--- src/rtl/rle_decoder_if.sv ---
// Record-in / pixel-write-out bundle for the RLE decoder.
// The record source drives the i_* fields and the frame-buffer stall; the decoder drives the o_* fields.
interface rle_decoder_if #(
  parameter int ChannelLength = 640,
  parameter int ChannelHeight = 480,
  parameter int MaxRunLength  = 12
);
  localparam int XW = $clog2(ChannelLength);
  localparam int YW = $clog2(ChannelHeight);

  logic                    i_valid;
  logic [7:0]              i_val;
  logic [MaxRunLength-1:0] i_count;
  logic [XW-1:0]           i_start_x;
  logic [YW-1:0]           i_row;
  logic                    i_wr_stall;
  logic                    o_busy;
  logic                    o_wr_en;
  logic [XW-1:0]           o_wr_x;
  logic [YW-1:0]           o_wr_y;
  logic [7:0]              o_wr_val;
  logic                    o_done;
  logic                    o_err;

  modport master (
    output i_valid, i_val, i_count, i_start_x, i_row, i_wr_stall,
    input  o_busy, o_wr_en, o_wr_x, o_wr_y, o_wr_val, o_done, o_err
  );

  modport slave (
    input  i_valid, i_val, i_count, i_start_x, i_row, i_wr_stall,
    output o_busy, o_wr_en, o_wr_x, o_wr_y, o_wr_val, o_done, o_err
  );
endinterface

--- src/rtl/rle_decoder.sv ---
// Expands (value, count, start x, row) run records into one pixel write per cycle.
// The write for cycle c is decided at the edge that starts cycle c, so i_wr_stall sampled
// at that edge suppresses that cycle's write. Records that run past the line end are clipped.
module rle_decoder #(
  parameter int ChannelLength = 640,
  parameter int ChannelHeight = 480,
  parameter int MaxRunLength  = 12
) (
  input logic          CLK,
  input logic          RST,
  rle_decoder_if.slave bus
);
  localparam int XW = $clog2(ChannelLength);
  localparam int YW = $clog2(ChannelHeight);
  localparam int CW = MaxRunLength;

  localparam logic [XW:0] XLimit = ChannelLength[XW:0];
  localparam logic [YW:0] YLimit = ChannelHeight[YW:0];
  localparam logic [CW:0] CLimit = ChannelLength[CW:0];

  typedef enum logic [1:0] {S_IDLE, S_EXPAND, S_DONE} state_t;

  state_t          state_q, state_d;
  logic [XW-1:0]   x_q, x_d;          // next x to write
  logic [CW-1:0]   rem_q, rem_d;      // pixels still to write
  logic [7:0]      val_q, val_d;
  logic [YW-1:0]   row_q, row_d;
  logic            wr_en_q, wr_en_d;
  logic [XW-1:0]   wr_x_q, wr_x_d;
  logic [YW-1:0]   wr_y_q, wr_y_d;
  logic [7:0]      wr_val_q, wr_val_d;
  logic            done_q, done_d;
  logic            err_q, err_d;

  // Acceptance checks on the offered record; the sum is one bit wider than the count field.
  logic          rec_illegal;
  logic          rec_clip;
  logic [CW:0]   start_ext;
  logic [CW:0]   end_ext;
  logic [CW-1:0] count_eff;
  logic          issue;
  logic [XW-1:0] run_x;
  logic [CW-1:0] run_rem;

  assign start_ext   = {{(CW + 1 - XW){1'b0}}, bus.i_start_x};
  assign end_ext     = {1'b0, bus.i_count} + start_ext;
  assign rec_illegal = (bus.i_count == '0) || ({1'b0, bus.i_start_x} >= XLimit)
                    || ({1'b0, bus.i_row} >= YLimit);
  assign rec_clip    = (end_ext > CLimit);
  assign count_eff   = rec_clip ? CW'(CLimit - start_ext) : bus.i_count;

  // Next-state and next-output logic for the IDLE/EXPAND/DONE sequencer.
  // NOTE: every variable gets a default first, so no path leaves one unassigned and no latch is inferred.
  always_comb begin
    state_d  = state_q;
    x_d      = x_q;
    rem_d    = rem_q;
    val_d    = val_q;
    row_d    = row_q;
    wr_en_d  = 1'b0;
    wr_x_d   = wr_x_q;
    wr_y_d   = wr_y_q;
    wr_val_d = wr_val_q;
    done_d   = 1'b0;
    err_d    = 1'b0;
    issue    = 1'b0;
    run_x    = x_q;
    run_rem  = rem_q;

    unique case (state_q)
      S_IDLE: begin
        if (bus.i_valid) begin
          if (rec_illegal) begin
            err_d = 1'b1;
          end else begin
            err_d   = rec_clip;
            state_d = S_EXPAND;
            val_d   = bus.i_val;
            row_d   = bus.i_row;
            run_x   = bus.i_start_x;
            run_rem = count_eff;
            issue   = 1'b1;
          end
        end
      end
      S_EXPAND: begin
        if (rem_q == '0) begin
          state_d = S_DONE;
          done_d  = 1'b1;
        end else begin
          issue = 1'b1;
        end
      end
      S_DONE: state_d = S_IDLE;
      default: state_d = S_IDLE;
    endcase

    // A stalled cycle parks the run position; write address/data hold their last values.
    if (issue) begin
      x_d   = run_x;
      rem_d = run_rem;
      if (!bus.i_wr_stall) begin
        wr_en_d  = 1'b1;
        wr_x_d   = run_x;
        wr_y_d   = row_d;
        wr_val_d = val_d;
        x_d      = run_x + 1'b1;
        rem_d    = run_rem - 1'b1;
      end
    end
  end

  // State and output registers with synchronous active-low reset; reset mid-run simply abandons it.
  // NOTE: sequential state uses non-blocking assignments so every flop samples pre-edge values.
  always_ff @(posedge CLK) begin
    if (!RST) begin
      state_q  <= S_IDLE;
      x_q      <= '0;
      rem_q    <= '0;
      val_q    <= '0;
      row_q    <= '0;
      wr_en_q  <= 1'b0;
      wr_x_q   <= '0;
      wr_y_q   <= '0;
      wr_val_q <= '0;
      done_q   <= 1'b0;
      err_q    <= 1'b0;
    end else begin
      state_q  <= state_d;
      x_q      <= x_d;
      rem_q    <= rem_d;
      val_q    <= val_d;
      row_q    <= row_d;
      wr_en_q  <= wr_en_d;
      wr_x_q   <= wr_x_d;
      wr_y_q   <= wr_y_d;
      wr_val_q <= wr_val_d;
      done_q   <= done_d;
      err_q    <= err_d;
    end
  end

  assign bus.o_busy   = (state_q != S_IDLE);
  assign bus.o_wr_en  = wr_en_q;
  assign bus.o_wr_x   = wr_x_q;
  assign bus.o_wr_y   = wr_y_q;
  assign bus.o_wr_val = wr_val_q;
  assign bus.o_done   = done_q;
  assign bus.o_err    = err_q;
endmodule
--- src/flat_wrapper.sv ---
// flat-port wrapper written by rule: the top's interface ports become plain ports
module rle_decoder_flat 
#(
  parameter int ChannelLength = 640,
  parameter int ChannelHeight = 480,
  parameter int MaxRunLength  = 12
)
  (CLK, RST, bus_i_valid, bus_i_val, bus_i_count, bus_i_start_x, bus_i_row, bus_i_wr_stall, bus_o_busy, bus_o_wr_en, bus_o_wr_x, bus_o_wr_y, bus_o_wr_val, bus_o_done, bus_o_err);
  rle_decoder_if #(.ChannelLength(ChannelLength), .ChannelHeight(ChannelHeight), .MaxRunLength(MaxRunLength)) bus_i ();
  input logic CLK;
  input logic RST;
  input wire logic [$bits(bus_i.i_valid)-1:0] bus_i_valid;
  input wire logic [$bits(bus_i.i_val)-1:0] bus_i_val;
  input wire logic [$bits(bus_i.i_count)-1:0] bus_i_count;
  input wire logic [$bits(bus_i.i_start_x)-1:0] bus_i_start_x;
  input wire logic [$bits(bus_i.i_row)-1:0] bus_i_row;
  input wire logic [$bits(bus_i.i_wr_stall)-1:0] bus_i_wr_stall;
  output wire logic [$bits(bus_i.o_busy)-1:0] bus_o_busy;
  output wire logic [$bits(bus_i.o_wr_en)-1:0] bus_o_wr_en;
  output wire logic [$bits(bus_i.o_wr_x)-1:0] bus_o_wr_x;
  output wire logic [$bits(bus_i.o_wr_y)-1:0] bus_o_wr_y;
  output wire logic [$bits(bus_i.o_wr_val)-1:0] bus_o_wr_val;
  output wire logic [$bits(bus_i.o_done)-1:0] bus_o_done;
  output wire logic [$bits(bus_i.o_err)-1:0] bus_o_err;
  assign bus_i.i_valid = bus_i_valid;
  assign bus_i.i_val = bus_i_val;
  assign bus_i.i_count = bus_i_count;
  assign bus_i.i_start_x = bus_i_start_x;
  assign bus_i.i_row = bus_i_row;
  assign bus_i.i_wr_stall = bus_i_wr_stall;
  assign bus_o_busy = bus_i.o_busy;
  assign bus_o_wr_en = bus_i.o_wr_en;
  assign bus_o_wr_x = bus_i.o_wr_x;
  assign bus_o_wr_y = bus_i.o_wr_y;
  assign bus_o_wr_val = bus_i.o_wr_val;
  assign bus_o_done = bus_i.o_done;
  assign bus_o_err = bus_i.o_err;
  rle_decoder #(.ChannelLength(ChannelLength), .ChannelHeight(ChannelHeight), .MaxRunLength(MaxRunLength)) u_core (.CLK(CLK), .RST(RST), .bus(bus_i));
endmodule
--- config.mk ---
export PLATFORM = asap7
export DESIGN_NAME = rle_decoder_flat
export DESIGN_NICKNAME = d
export VERILOG_FILES = /design/src/rtl/rle_decoder_if.sv /design/src/rtl/rle_decoder.sv /design/src/flat_wrapper.sv
export SDC_FILE = /design/constraint.sdc
export NUM_CORES = 1
export LEC_CHECK = 0
export BUFFER_PORTS_ARGS = -buffer_cell BUFx4_ASAP7_75t_R
export CORE_MARGIN = 1
export CORE_UTILIZATION = 53
export CORNER = TC
export DETAILED_ROUTE_END_ITERATION = 6
export GPL_ROUTABILITY_DRIVEN = 1
export PLACE_DENSITY = 0.76
export SLEW_MARGIN = 25
export SYNTH_ARGS = -nofsm -noshare
export SYNTH_HDL_FRONTEND = slang
export SYNTH_SLANG_ARGS = --single-unit
--- constraint.sdc ---
# times in ps, capacitances in fF
create_clock -name CLK -period 530 [get_ports CLK]
set_clock_uncertainty 20 [all_clocks]
set_input_delay 53 -clock CLK [delete_from_list [all_inputs] [get_ports CLK]]
set_output_delay 53 -clock CLK [all_outputs]
set_load 0.5 [all_outputs]
==> results of run 1 <==
[through the flow]
stage                     setup slack (ps)  TNS, ps  utilization, %  hold WS, ps
after floorplan                       16.0        0               -         41.3
final                                 48.2        0            62.2         15.0
after global placement                5.33        0            60.8         45.8
after CTS                             55.3        0            62.2         13.8
after detailed placement            -0.812   -0.812            60.8         46.2
after global routing                  38.7        0            62.2         13.6
[power breakdown]
part	total, mW	switching, mW	internal, mW
Combinational	0.230	0.109	0.121
Clock	0.113	0.0540	0.0590
Sequential	0.202	0.0114	0.190
Total	0.545	0.174	0.370
[metal layers]
metal / up-vias / part of all wire [%] / track usage (%)
M2: 2872 / 40 / 21.5
M3: 270 / 49 / 18.6
M4: 63 / 7.9 / 2.74
M7: - / 0 / 0
M5: 0 / 3.1 / 2.33
M1: 2117 / - / -
M6: 0 / 0 / 0
[sequential cells by signal, indices dropped and copies added, names as in the netlist]
signal / cells
u_core.x_q: 10
u_core.state_q: 2
u_core.rem_q: 12
u_core.row_q: 9
u_core.bus.o_wr_en: 1
u_core.bus.o_wr_y: 9
u_core.bus.o_wr_val: 8
u_core.bus.o_done: 1
u_core.bus.o_err: 1
u_core.bus.o_wr_x: 10
u_core.val_q: 8
[synthesized netlist by cell type (2+ instances only)]
library cell,n,area share [%]
INVx1,55,3.4
AOI211x1,4,0.99
OR4x1,8,1.2
NAND2x1,23,2.8
NOR2x1,35,4.3
NAND3x1,5,1.1
OR5x1,5,0.82
AND4x1,7,1.0
OAI21x1,7,1.2
OA21x2,19,2.7
OA31x2,6,1.9
BUFx6f,5,1.0
AO211x2,2,0.66
MAJx2,5,0.93
XOR2x2,10,2.3
DFFHQNx1,71,29
AND5x1,3,0.49
AO22x1,6,1.1
AND2x2,49,6.1
AOI22x1,5,1.0
OAI22x1,2,0.41
AND3x1,9,1.1
XOR2x1,3,0.74
AOI21x1,7,1.2
AO21x1,78,9.6
OR3x1,22,2.7
AO32x1,3,0.49
AO31x2,4,1.3
OA211x2,40,6.6
XNOR2x2,20,4.5
OR2x2,11,1.4
BUFx2,33,3.4
[cells by family after synthesis]
kind of cell,share of synthesized area (%)
buf+inv,8.12
compound gates,29.7
xor+xnor,7.79
fa+ha+maj,0.927
flops,29.3
simple gates,24.2
[layout make-up]
type                    count  area, µm²
clock inverters             1     0.0729
flip-flops and latches     71       20.7
well taps                  84       2.45
clock buffers              15       1.75
inverters                  55       2.41
multi-input cells         406       44.3
repair buffers             95       9.49
fillers                   678       49.3
[worst max-delay path: stages, from the launching register on]
cell,delay [ps]
DFFHQNx1,73
NAND3x1,38
NOR3x1,45
AND2x2,62
OA211x2,60
OR2x2,28
OR5x1,61
OR5x1,49
OA211x2,37
[worst paths after layout]
kind                                  start                           end
min                             bus_i_valid   u_core.bus.o_err$_SDFF_PN0_
max reg2reg  u_core.state_q[1]$_SDFFE_PN0P_  u_core.rem_q[9]$_SDFFE_PN0P_
max          u_core.state_q[1]$_SDFFE_PN0P_  u_core.rem_q[9]$_SDFFE_PN0P_
min reg2reg    u_core.rem_q[6]$_SDFFE_PN0P_  u_core.rem_q[6]$_SDFFE_PN0P_
==> reports/summary.log, run 1 <==
[timing] timing-limited maximum frequency 2080 MHz
[die] die span in y 13.6 µm
[placement] Routability Congestion 0.577
[die] die width 13.6 µm
[layout] diodes inserted 0
[timing] final max-slew violation count 0
[synth] count of yosys warnings during synthesis 1
[layout] commonest non-fill, non-tap cells in the layout 82 x BUFx4, 78 x AO21x1, 71 x DFFHQNx1
[global_routing] maximum number of pins on one net before global-route repair 67
[detailed_routing] WL M2 547 µm
[timing] Tightest Pin Transition 139 ps
[worst_setup_path] reg-to-reg slack, setup 48 ps
[worst_setup_path] depth of the worst register-to-register path 8
[clocking] number of buffers added to fix hold violations after cts 0
[detailed_routing] drt pass-1 iters 4
[timing] RSZ-0062 raised after global routing no
[global_routing] GRT Total Usage 9.30%
[clocking] buffer cell driving the clock tree root BUFx4
[timing] final hold vios 0
[power] total leakage power 71.9 nW
[clocking] clock network latency to the later pin of the worst-skew pair 62 ps
[detailed_routing] ratio of routed vias to standard cells 7.32
[synth] portion of the post-synthesis area used by sequential elements 29.3%
[clocking] CTS tree built
[hold_path] worst min-delay path category input port to flop
[clocking] clock buffers created by TritonCTS 9
[timing] setup violators final 0
[clocking] CTS clock-pin slew for the worst setup and hold paths 23 ps
[layout] share of final-layout standard cells stronger than drive strength 1 43.9%
[synth] Cell Area, Synth 70.7 µm²
[status] run status completed
[detailed_routing] M3 wire len 677 µm
[placement] detailed-placement wirelength estimate 1050 µm
[layout] total non-filler cell area in the finished layout 81.2 µm²
[global_routing] first-pass GRT wire length 2270 µm
[power] Overall Power 0.545 mW
[detailed_routing] routed wire length on M4 109 µm
[power] PD cells 6710 nW/µm²
[detailed_routing] via count 5322
[detailed_routing] remaining antenna violation count after routing 0
[timing] final critical path time including I/O delays and setup 482 ps
[die] top-level port count 74
[placement] area of placed instances 79.3 µm²
[synth] post-synthesis register bit count 71
[layout] filler-free cell count of the finished design 727
[layout] number of nets in the layout 681
[job] max_cap viols 0
[die] Floorplan Core Area 130 µm²
[timing] Final period util 90.9%
[die] initial cell density of the core 54.2%
[worst_setup_path] sort of element at the end of the critical path flop
[global_routing] GR Overflow Total 0
[worst_setup_path] data required time at the worst endpoint 571 ps
[power] worst IR drop on VDD 1.97 mV
[synth] gate count after technology mapping 572
[clocking] number of buffers inserted to repair setup after CTS 0
[worst_setup_path] arrival time of the worst setup path 523 ps
[global_routing] vias in the first global route 5022
[synth] share of synthesized flip-flops with an asynchronous set or reset 0%
[synth] post-synthesis cell type count 42
[detailed_routing] post-route DRC violation count 0
[clocking] Clock Sink Count 71
[worst_setup_path] WS Path Type flop to flop
[timing] worst slew margin relative to its limit 56.6%
[synth] post-synth net total 615
[detailed_routing] post-detailed-routing wire length 1380 µm
[placement] Cells after DPL 711
[die] number of placement rows 42
[layout] most common cell after layout, fill and taps aside BUFx4
[clocking] largest buffer count on any clock path 2
[placement] number of I/O port buffers 73
[die] Die Footprint 184 µm²
[synth] most used flip-flop cell after synthesis DFFHQNx1
[synth] average cell area after synthesis 0.124 µm²
[clocking] post-CTS resize count 0
[detailed_routing] Routed WL per cell 1.89 µm
[worst_setup_path] Worst Setup Start Kind flop
[detailed_routing] Iter 0 DRT Violations 127
[clocking] maximum level of the CTS H-tree 3
[hold_path] worst hold path cell count 3
[worst_setup_path] Worst Path Max Fanout 17
[layout] Layout area overhead 14.7%
No activity file was read; power rests on OpenSTA's default activity.
==> inputs of run 2 (changes only) <==
Settings changed: BUFFER_PORTS_ARGS -buffer_cell BUFx4_ASAP7_75t_R to default, CORE_UTILIZATION 53 to 56, DONT_BUFFER_PORTS from default to 1, PLACE_DENSITY 0.76 to 0.74.
==> reports/summary.log, run 2 (synthesized netlist as in run 1, its figures left out) <==
[worst_setup_path] FF-to-FF Start u_core.state_q[1]$_SDFFE_PN0P_
[timing] RSZ-0062 raised after global routing no
[placement] detailed-placement wirelength estimate 998 µm [-4.6%]
[clocking] post-CTS resize count 0 [unchanged]
[layout] share of final-layout standard cells stronger than drive strength 1 37.2% [-6.6 points]
[timing] worst hold margin 4.48 ps [-10.5 ps]
[detailed_routing] via count 4951 [-7.0%]
[power] worst IR drop on VDD 4.39 mV [+120%]
[detailed_routing] Routed WL per cell 2.05 µm [+8.1%]
[layout] filler-free cell count of the finished design 657 [-9.6%]
[worst_setup_path] destination of the worst register-to-register timing path u_core.rem_q[9]$_SDFFE_PN0P_
[timing] final max-slew violation count 0 [unchanged]
[worst_setup_path] reg-to-reg slack, setup 86 ps [+38 ps]
[timing] timing-limited maximum frequency 2240 MHz [+8.0%]
[die] initial cell density of the core 57.2% [+2.9 points]
[placement] area of placed instances 70.4 µm² [-11%]
[worst_setup_path] depth of the worst register-to-register path 9 [+1]
[timing] Tightest Pin Transition 198 ps [+58.9 ps]
[worst_setup_path] sort of element at the end of the critical path flop
[layout] diodes inserted 0 [unchanged]
[layout] most common cell after layout, fill and taps aside AO21x1
[global_routing] vias in the first global route 4610 [-8.2%]
[detailed_routing] drt pass-1 iters 4 [unchanged]
[layout] flip-flop count of the largest register, all copies and words added 12 [unchanged]
[clocking] Clock Sink Count 71 [unchanged]
[timing] aggregate negative setup slack 0 ps [unchanged]
[timing] final critical path time including I/O delays and setup 446 ps [-35.8 ps]
[job] max_cap viols 0 [unchanged]
[detailed_routing] remaining antenna violation count after routing 0 [unchanged]
[status] run status completed
[placement] number of I/O port buffers 0 [-100%]
[detailed_routing] Iter 0 DRT Violations 95 [-25%]
[layout] largest reg by FF count u_core.rem_q
[clocking] largest buffer count on any clock path 2 [unchanged]
[hold_path] hold path start bus_i_start_x[1]
[layout] Layout area overhead 4.08%
[clocking] clock network latency to the later pin of the worst-skew pair 64 ps [+2 ps]
[power] PD cells 6890 nW/µm² [+2.8%]
[layout] commonest non-fill, non-tap cells in the layout 78 x AO21x1, 71 x DFFHQNx1, 55 x INVx1
[worst_setup_path] WS Path Type input port to flop
[layout] Final Util 59.5% [-2.7 points]
[die] top-level port count 74 [unchanged]
[clocking] CTS clock-pin slew for the worst setup and hold paths 27 ps [+3 ps]
[global_routing] first-pass GRT wire length 2180 µm [-4.0%]
[global_routing] maximum number of pins on one net before global-route repair 65 [-3.0%]
[placement] Cells after DPL 620 [-13%]
[timing] worst slew margin relative to its limit 38.2% [-18 points]
[layout] total area of sequential cells 20.7 µm² [unchanged]
[detailed_routing] post-route DRC violation count 0 [unchanged]
[hold_path] worst hold path cell count 3 [unchanged]
[layout] fill cell total of the finished layout 673 [-0.74%]
[layout] total non-filler cell area in the finished layout 73.6 µm² [-9.3%]
[layout] footprint of the multi-input gates 44.3 µm² [unchanged]
[timing] Final period util 84.2% [-6.7 points]
[power] Overall Power 0.508 mW [-6.8%]
[timing] setup violators final 0 [unchanged]
[global_routing] GR Overflow Total 0 [unchanged]
[worst_setup_path] data required time at the worst endpoint 567 ps [-4 ps]
[clocking] CTS tree built
[die] number of placement rows 41 [-2.4%]
[die] die span in y 13.2 µm [-2.3%]
[global_routing] GRT Total Usage 9.33% [+0.028 points]
[power] total leakage power 60.5 nW [-16%]
[die] Die Footprint 175 µm² [-4.6%]
[detailed_routing] ratio of routed vias to standard cells 7.54 [+2.9%]
[detailed_routing] post-detailed-routing wire length 1350 µm [-2.3%]
[worst_setup_path] arrival time of the worst setup path 483 ps [-40 ps]
[placement] worst-case setup slack after placement 22.9 ps [+23.7 ps]
[timing] slack of the critical path 83.9 ps [+35.8 ps]
[clocking] buffer cell driving the clock tree root BUFx4
[timing] final hold vios 0 [unchanged]
[worst_setup_path] Worst Setup Start Kind input port
[clocking] maximum level of the CTS H-tree 3 [unchanged]
[placement] Routability Congestion 0.539 [-6.7%]
[hold_path] worst-case hold path end point u_core.bus.o_wr_x[1]$_SDFFE_PN0P_
[hold_path] worst min-delay path category input port to flop
[layout] number of nets in the layout 613 [-10%]
[die] die width 13.2 µm [-2.3%]
[worst_setup_path] Worst Path Max Fanout 10 [-7]
[die] Floorplan Core Area 124 µm² [-5.1%]
[clocking] clock buffers created by TritonCTS 9 [unchanged]
[run 2: cell types whose count changed in the layout (fill, tap and decap cells not counted), sizes merged]
cell | before | now
INV | 56 | 60
BUF | 110 | 38
[run 2: metal layers]
metal  global-route usage, %  routed length [µm]  part of all wire [%]
M7                         0                   0                     0
M6                         0                   0                     0
M5                      2.56                  49                   3.6
M4                      3.24                 119                   8.8
M3                      19.2                 665                    49
M2                      20.5                 511                    38
[run 2: critical path: stages]
cell	delay [ps]
XOR2x1	32
AND4x1	37
AOI211x1	34
XNOR2x1	32
OA31x2	32
OA21x2	40
OR5x1	57
AND3x2	25
OR5x1	51
OR5x1	49
OA211x2	36
[run 2: area by class of cell]
class | instances | share of cell area (%)
Multi-Input combinational cell | 406 | 60.2
Inverter | 55 | 3.27
Timing Repair Buffer | 27 | 2.87
Sequential cell | 71 | 28.1
Clock buffer | 11 | 1.68
Tap cell | 82 | 3.25
Clock inverter | 5 | 0.653
[run 2: where the power goes]
part	switching, mW	total (mW)	internal (mW)
sequential	0.0116	0.202	0.190
combinational	0.0982	0.197	0.0991
clock	0.0612	0.108	0.0472
[run 2: what timing repair did]
item | CTS | global route
hold buffers | 21 | 0
hold endpoints to repair | 65 | 0
setup buffers | 0 | 0
[run 2: how the worst max path moves through the flow]
stage,from,endpoint,depth (start not counted)
after CTS,u_core.state_q[1]$_SDFFE_PN0P_,u_core.rem_q[9]$_SDFFE_PN0P_,9
after detailed placement,bus_i_start_x[4],u_core.rem_q[9]$_SDFFE_PN0P_,11
after floorplan,bus_i_start_x[4],u_core.rem_q[9]$_SDFFE_PN0P_,13
after global placement,bus_i_start_x[4],u_core.rem_q[9]$_SDFFE_PN0P_,11
after global routing,u_core.state_q[1]$_SDFFE_PN0P_,u_core.rem_q[9]$_SDFFE_PN0P_,9
final,bus_i_start_x[4],u_core.rem_q[9]$_SDFFE_PN0P_,11
==> inputs of run 3 (changes only) <==
Settings changed: ABC_AREA from default to 1.
Clock period 530 ps to 360 ps, I/O delays scaled along.
==> reports/summary.log, run 3 <==
[die] Floorplan Core Area 118 µm² [-4.8%]
[job] max_cap viols 0 [unchanged]
[detailed_routing] post-route DRC violation count 0 [unchanged]
[global_routing] first-pass GRT wire length 2230 µm [+2.6%]
[worst_setup_path] data required time at the worst endpoint 391 ps [-176 ps]
[global_routing] vias in the first global route 4980 [+8.0%]
[synth] top post-synthesis cells by area DFFHQNx1 31%, NOR2x1 9.9%, AOI21x1 9.9%
[layout] fill cell total of the finished layout 561 [-17%]
[die] number of placement rows 40 [-2.4%]
[layout] diodes inserted 0 [unchanged]
[synth] post-synthesis register bit count 71 [unchanged]
[layout] filler-free cell count of the finished design 784 [+19%]
[synth] portion of the post-synthesis area used by sequential elements 30.9% [+1.6 points]
[synth] count of yosys warnings during synthesis 1 [unchanged]
[global_routing] GRT Total Usage 10.2% [+0.86 points]
[layout] number of nets in the layout 743 [+21%]
[timing] final hold vios 0 [unchanged]
[worst_setup_path] Worst Path Max Fanout 6 [-4]
[die] top-level port count 74 [unchanged]
[power] total leakage power 74.4 nW [+23%]
[power] worst IR drop on VDD 5.31 mV [+21%]
[timing] final max-slew violation count 0 [unchanged]
[detailed_routing] via count 5010 [+1.2%]
[layout] largest reg by FF count u_core.rem_q
[worst_setup_path] depth of the worst register-to-register path 15 [+6]
[timing] setup violators final 10 [+10]
[synth] share of synthesized flip-flops with an asynchronous set or reset 0% [unchanged]
[synth] average cell area after synthesis 0.120 µm² [-2.6%]
[worst_setup_path] crit path launch u_core.state_q[1]$_SDFFE_PN0P_
[detailed_routing] post-detailed-routing wire length 1350 µm [about the same]
[synth] post-synthesis cell type count 33 [-21%]
[timing] timing-limited maximum frequency 2680 MHz
[clocking] largest buffer count on any clock path 2 [unchanged]
[timing] slack of the critical path -12.6 ps [-96.6 ps]
[die] initial cell density of the core 56.9% [-0.30 points]
[clocking] buffer cell driving the clock tree root BUFx4
[detailed_routing] Iter 0 DRT Violations 33 [-65%]
[hold_path] worst min-delay path category input port to flop
[clocking] maximum level of the CTS H-tree 3 [unchanged]
[power] Overall Power 0.899 mW [+77%]
[clocking] CTS clock-pin slew for the worst setup and hold paths 23 ps [-3 ps]
[layout] Layout area overhead 25.5%
[clocking] clock buffers created by TritonCTS 9 [unchanged]
[timing] Tightest Pin Transition 91.1 ps [-107 ps]
[timing] final critical path time including I/O delays and setup 373 ps
[synth] top post-synthesis cells by count 80 x INVx1, 76 x NOR2x1, 71 x DFFHQNx1, 68 x AO21x1, 57 x AOI21x1
[clocking] Clock Sink Count 71 [unchanged]
[worst_setup_path] FF-to-FF Start u_core.state_q[1]$_SDFFE_PN0P_
[worst_setup_path] Worst Setup Start Kind flop
[detailed_routing] M3 wire len 686 µm [+3.2%]
[synth] gate count after technology mapping 556 [-2.8%]
[die] Die Footprint 167 µm² [-4.5%]
[placement] area of placed instances 75.5 µm² [+7.3%]
[detailed_routing] routed wire length on M4 136 µm [+14%]
[clocking] CTS tree built
[die] die width 12.9 µm [-2.3%]
[worst_setup_path] sort of element at the end of the critical path flop
[detailed_routing] drt pass-1 iters 4 [unchanged]
[die] die span in y 12.9 µm [-2.3%]
[detailed_routing] remaining antenna violation count after routing 0 [unchanged]
[layout] flip-flop count of the largest register, all copies and words added 12 [unchanged]
[layout] share of final-layout standard cells stronger than drive strength 1 39.6% [+2.4 points]
[worst_setup_path] worst setup path end u_core.x_q[8]$_SDFFE_PN0P_
[synth] cell with the most instances after synthesis INVx1
[clocking] clock network latency to the later pin of the worst-skew pair 64 ps [about the same]
[status] run status finished with violations
[placement] Routability Congestion 0.613 [+14%]
[worst_setup_path] Slowest-stage cell, CP DFFHQNx1
[placement] detailed-placement wirelength estimate 1010 µm [+0.81%]
[power] PD cells 10700 nW/µm² [+55%]
[status] violated checks negative setup slack
[synth] Cell Area, Synth 67.0 µm² [-5.3%]
[layout] total non-filler cell area in the finished layout 84.1 µm² [+14%]
[detailed_routing] WL M2 480 µm [-6.1%]
[timing] worst slew margin relative to its limit 71.5% [+33 points]
[layout] Final Util 71.4% [+12 points]
[placement] Cells after DPL 702 [+13%]
[worst_setup_path] reg-to-reg slack, setup -13 ps [-99 ps]
[synth] most used flip-flop cell after synthesis DFFHQNx1
[global_routing] maximum number of pins on one net before global-route repair 43 [-34%]
[detailed_routing] Routed WL per cell 1.72 µm [-16%]
[worst_setup_path] Worst path max stage delay 58 ps [about the same]
[placement] number of I/O port buffers 0 [unchanged]
[synth] post-synth net total 599 [-2.6%]
[worst_setup_path] WS Path Type flop to flop
[detailed_routing] ratio of routed vias to standard cells 6.39 [-15%]
[layout] most common cell after layout, fill and taps aside BUFx3
[worst_setup_path] destination of the worst register-to-register timing path u_core.x_q[8]$_SDFFE_PN0P_
[synth] leading area contributor after synthesis DFFHQNx1
[worst_setup_path] critical-path cell list AND3x4 -> NAND2x2 -> BUFx6f -> NOR2x2 -> AO21x1 -> INVx1 -> AND2x2 -> NAND2x2 -> NOR2x1 -> NAND2x1 -> NOR2x1 -> BUFx3 -> AO21x1 -> NAND2x1 -> AOI21x1
[global_routing] GR Overflow Total 0 [unchanged]
[synth] share of the synthesized area in the top cell type 30.9% [+1.6 points]
[timing] RSZ-0062 raised after global routing yes
[timing] Final period util 104%
[layout] commonest non-fill, non-tap cells in the layout 92 x BUFx3, 77 x INVx1, 72 x NOR2x1
[worst_setup_path] arrival time of the worst setup path 403 ps [-80 ps]
run 3: cell types whose count changed after synthesis, sizes merged, moves of 10 or more:
cell and delta:
AND2 -24, AO21 -10, AOI21 +50, BUF -13, INV +27, NOR2 +42, OA211 -36, OAI21 +14
OR2 -10, OR3 -18, XNOR2 -16, XOR2 +19
run 3: through the flow:
| stage | hold WS [ps] | TNS (ps) | setup slack [ps] |
|---|---|---|---|
| 2_1_floorplan | 31.4 | -974 | -79.9 |
| 3_3_place_gp | 23.7 | -1783 | -67.3 |
| 3_5_place_dp | 23.8 | -1895 | -77.5 |
| 4_1_cts | 0.311 | -24.5 | -9.99 |
| 5_1_grt | 1.43 | -155 | -22.9 |
| 6_report | 2.11 | -51.1 | -12.6 |
run 3: kinds of logic (layout without fill, tap and decap cells):
family | count (synthesis) | count (layout) | synth area share (%)
buf+inv | 109 | 257 | 9.08
flops | 71 | 71 | 30.9
simple gates | 160 | 160 | 23.0
compound gates | 179 | 179 | 28.0
xor+xnor | 37 | 37 | 9.01
run 3: critical path: cells and delay by family (launching register included):
kind	cells	cell delay [ps]
buf+inv	3	60
simple gates	9	160
compound gates	3	59
flops	1	58
run 3: area by class of cell:
cell class	instances	area, µm²	share of cell area [%]
tap	80	2.33	2.77
timing repair buffer	160	13.9	16.5
inverter	82	3.66	4.35
sequential	71	20.7	24.6
clock inverter	1	0.0729	0.0867
multi-input combinational	376	40.8	48.5
clock buffer	14	2.64	3.14
run 3: per-layer routing:
layer,share of wire [%],vias to the layer above,global-route usage [%]
M1,-,2062,-
M6,0,0,0
M3,51,242,22.1
M2,36,2651,21.1
M7,0,-,0
M4,10,55,4.12
M5,3.2,0,2.15
run 3: what timing repair did:
item / in CTS / in global routing
setup endpoints to repair: 30 / 37
gates cloned: 1 / 0
setup buffers: 5 / 6
hold buffers: 54 / 1
endpoints found under the hold margin: 64 / 4
gates resized for setup: 9 / 5
pin swaps: 21 / 24
run 3: power by group:
part | switching [mW] | internal, mW | total, mW
sequential | 0.0175 | 0.284 | 0.301
clock | 0.0858 | 0.152 | 0.238
combinational | 0.176 | 0.184 | 0.360
run 3: how the worst min path moves through the flow:
stage | startpoint | end | slack [ps] | depth (start not counted)
3_3_place_gp | RST | u_core.state_q[1]$_SDFFE_PN0P_ | 24 | 1
5_1_grt | bus_i_row[4] | u_core.row_q[4]$_SDFF_PN0_ | 1 | 5
2_1_floorplan | u_core.bus.o_wr_val[0]$_SDFFE_PN0P_ | u_core.bus.o_wr_val[0]$_SDFFE_PN0P_ | 31 | 1
4_1_cts | bus_i_row[4] | u_core.row_q[4]$_SDFF_PN0_ | 0.3 | 5
3_5_place_dp | RST | u_core.state_q[1]$_SDFFE_PN0P_ | 24 | 1
6_report | bus_i_row[4] | u_core.row_q[4]$_SDFF_PN0_ | 2 | 5
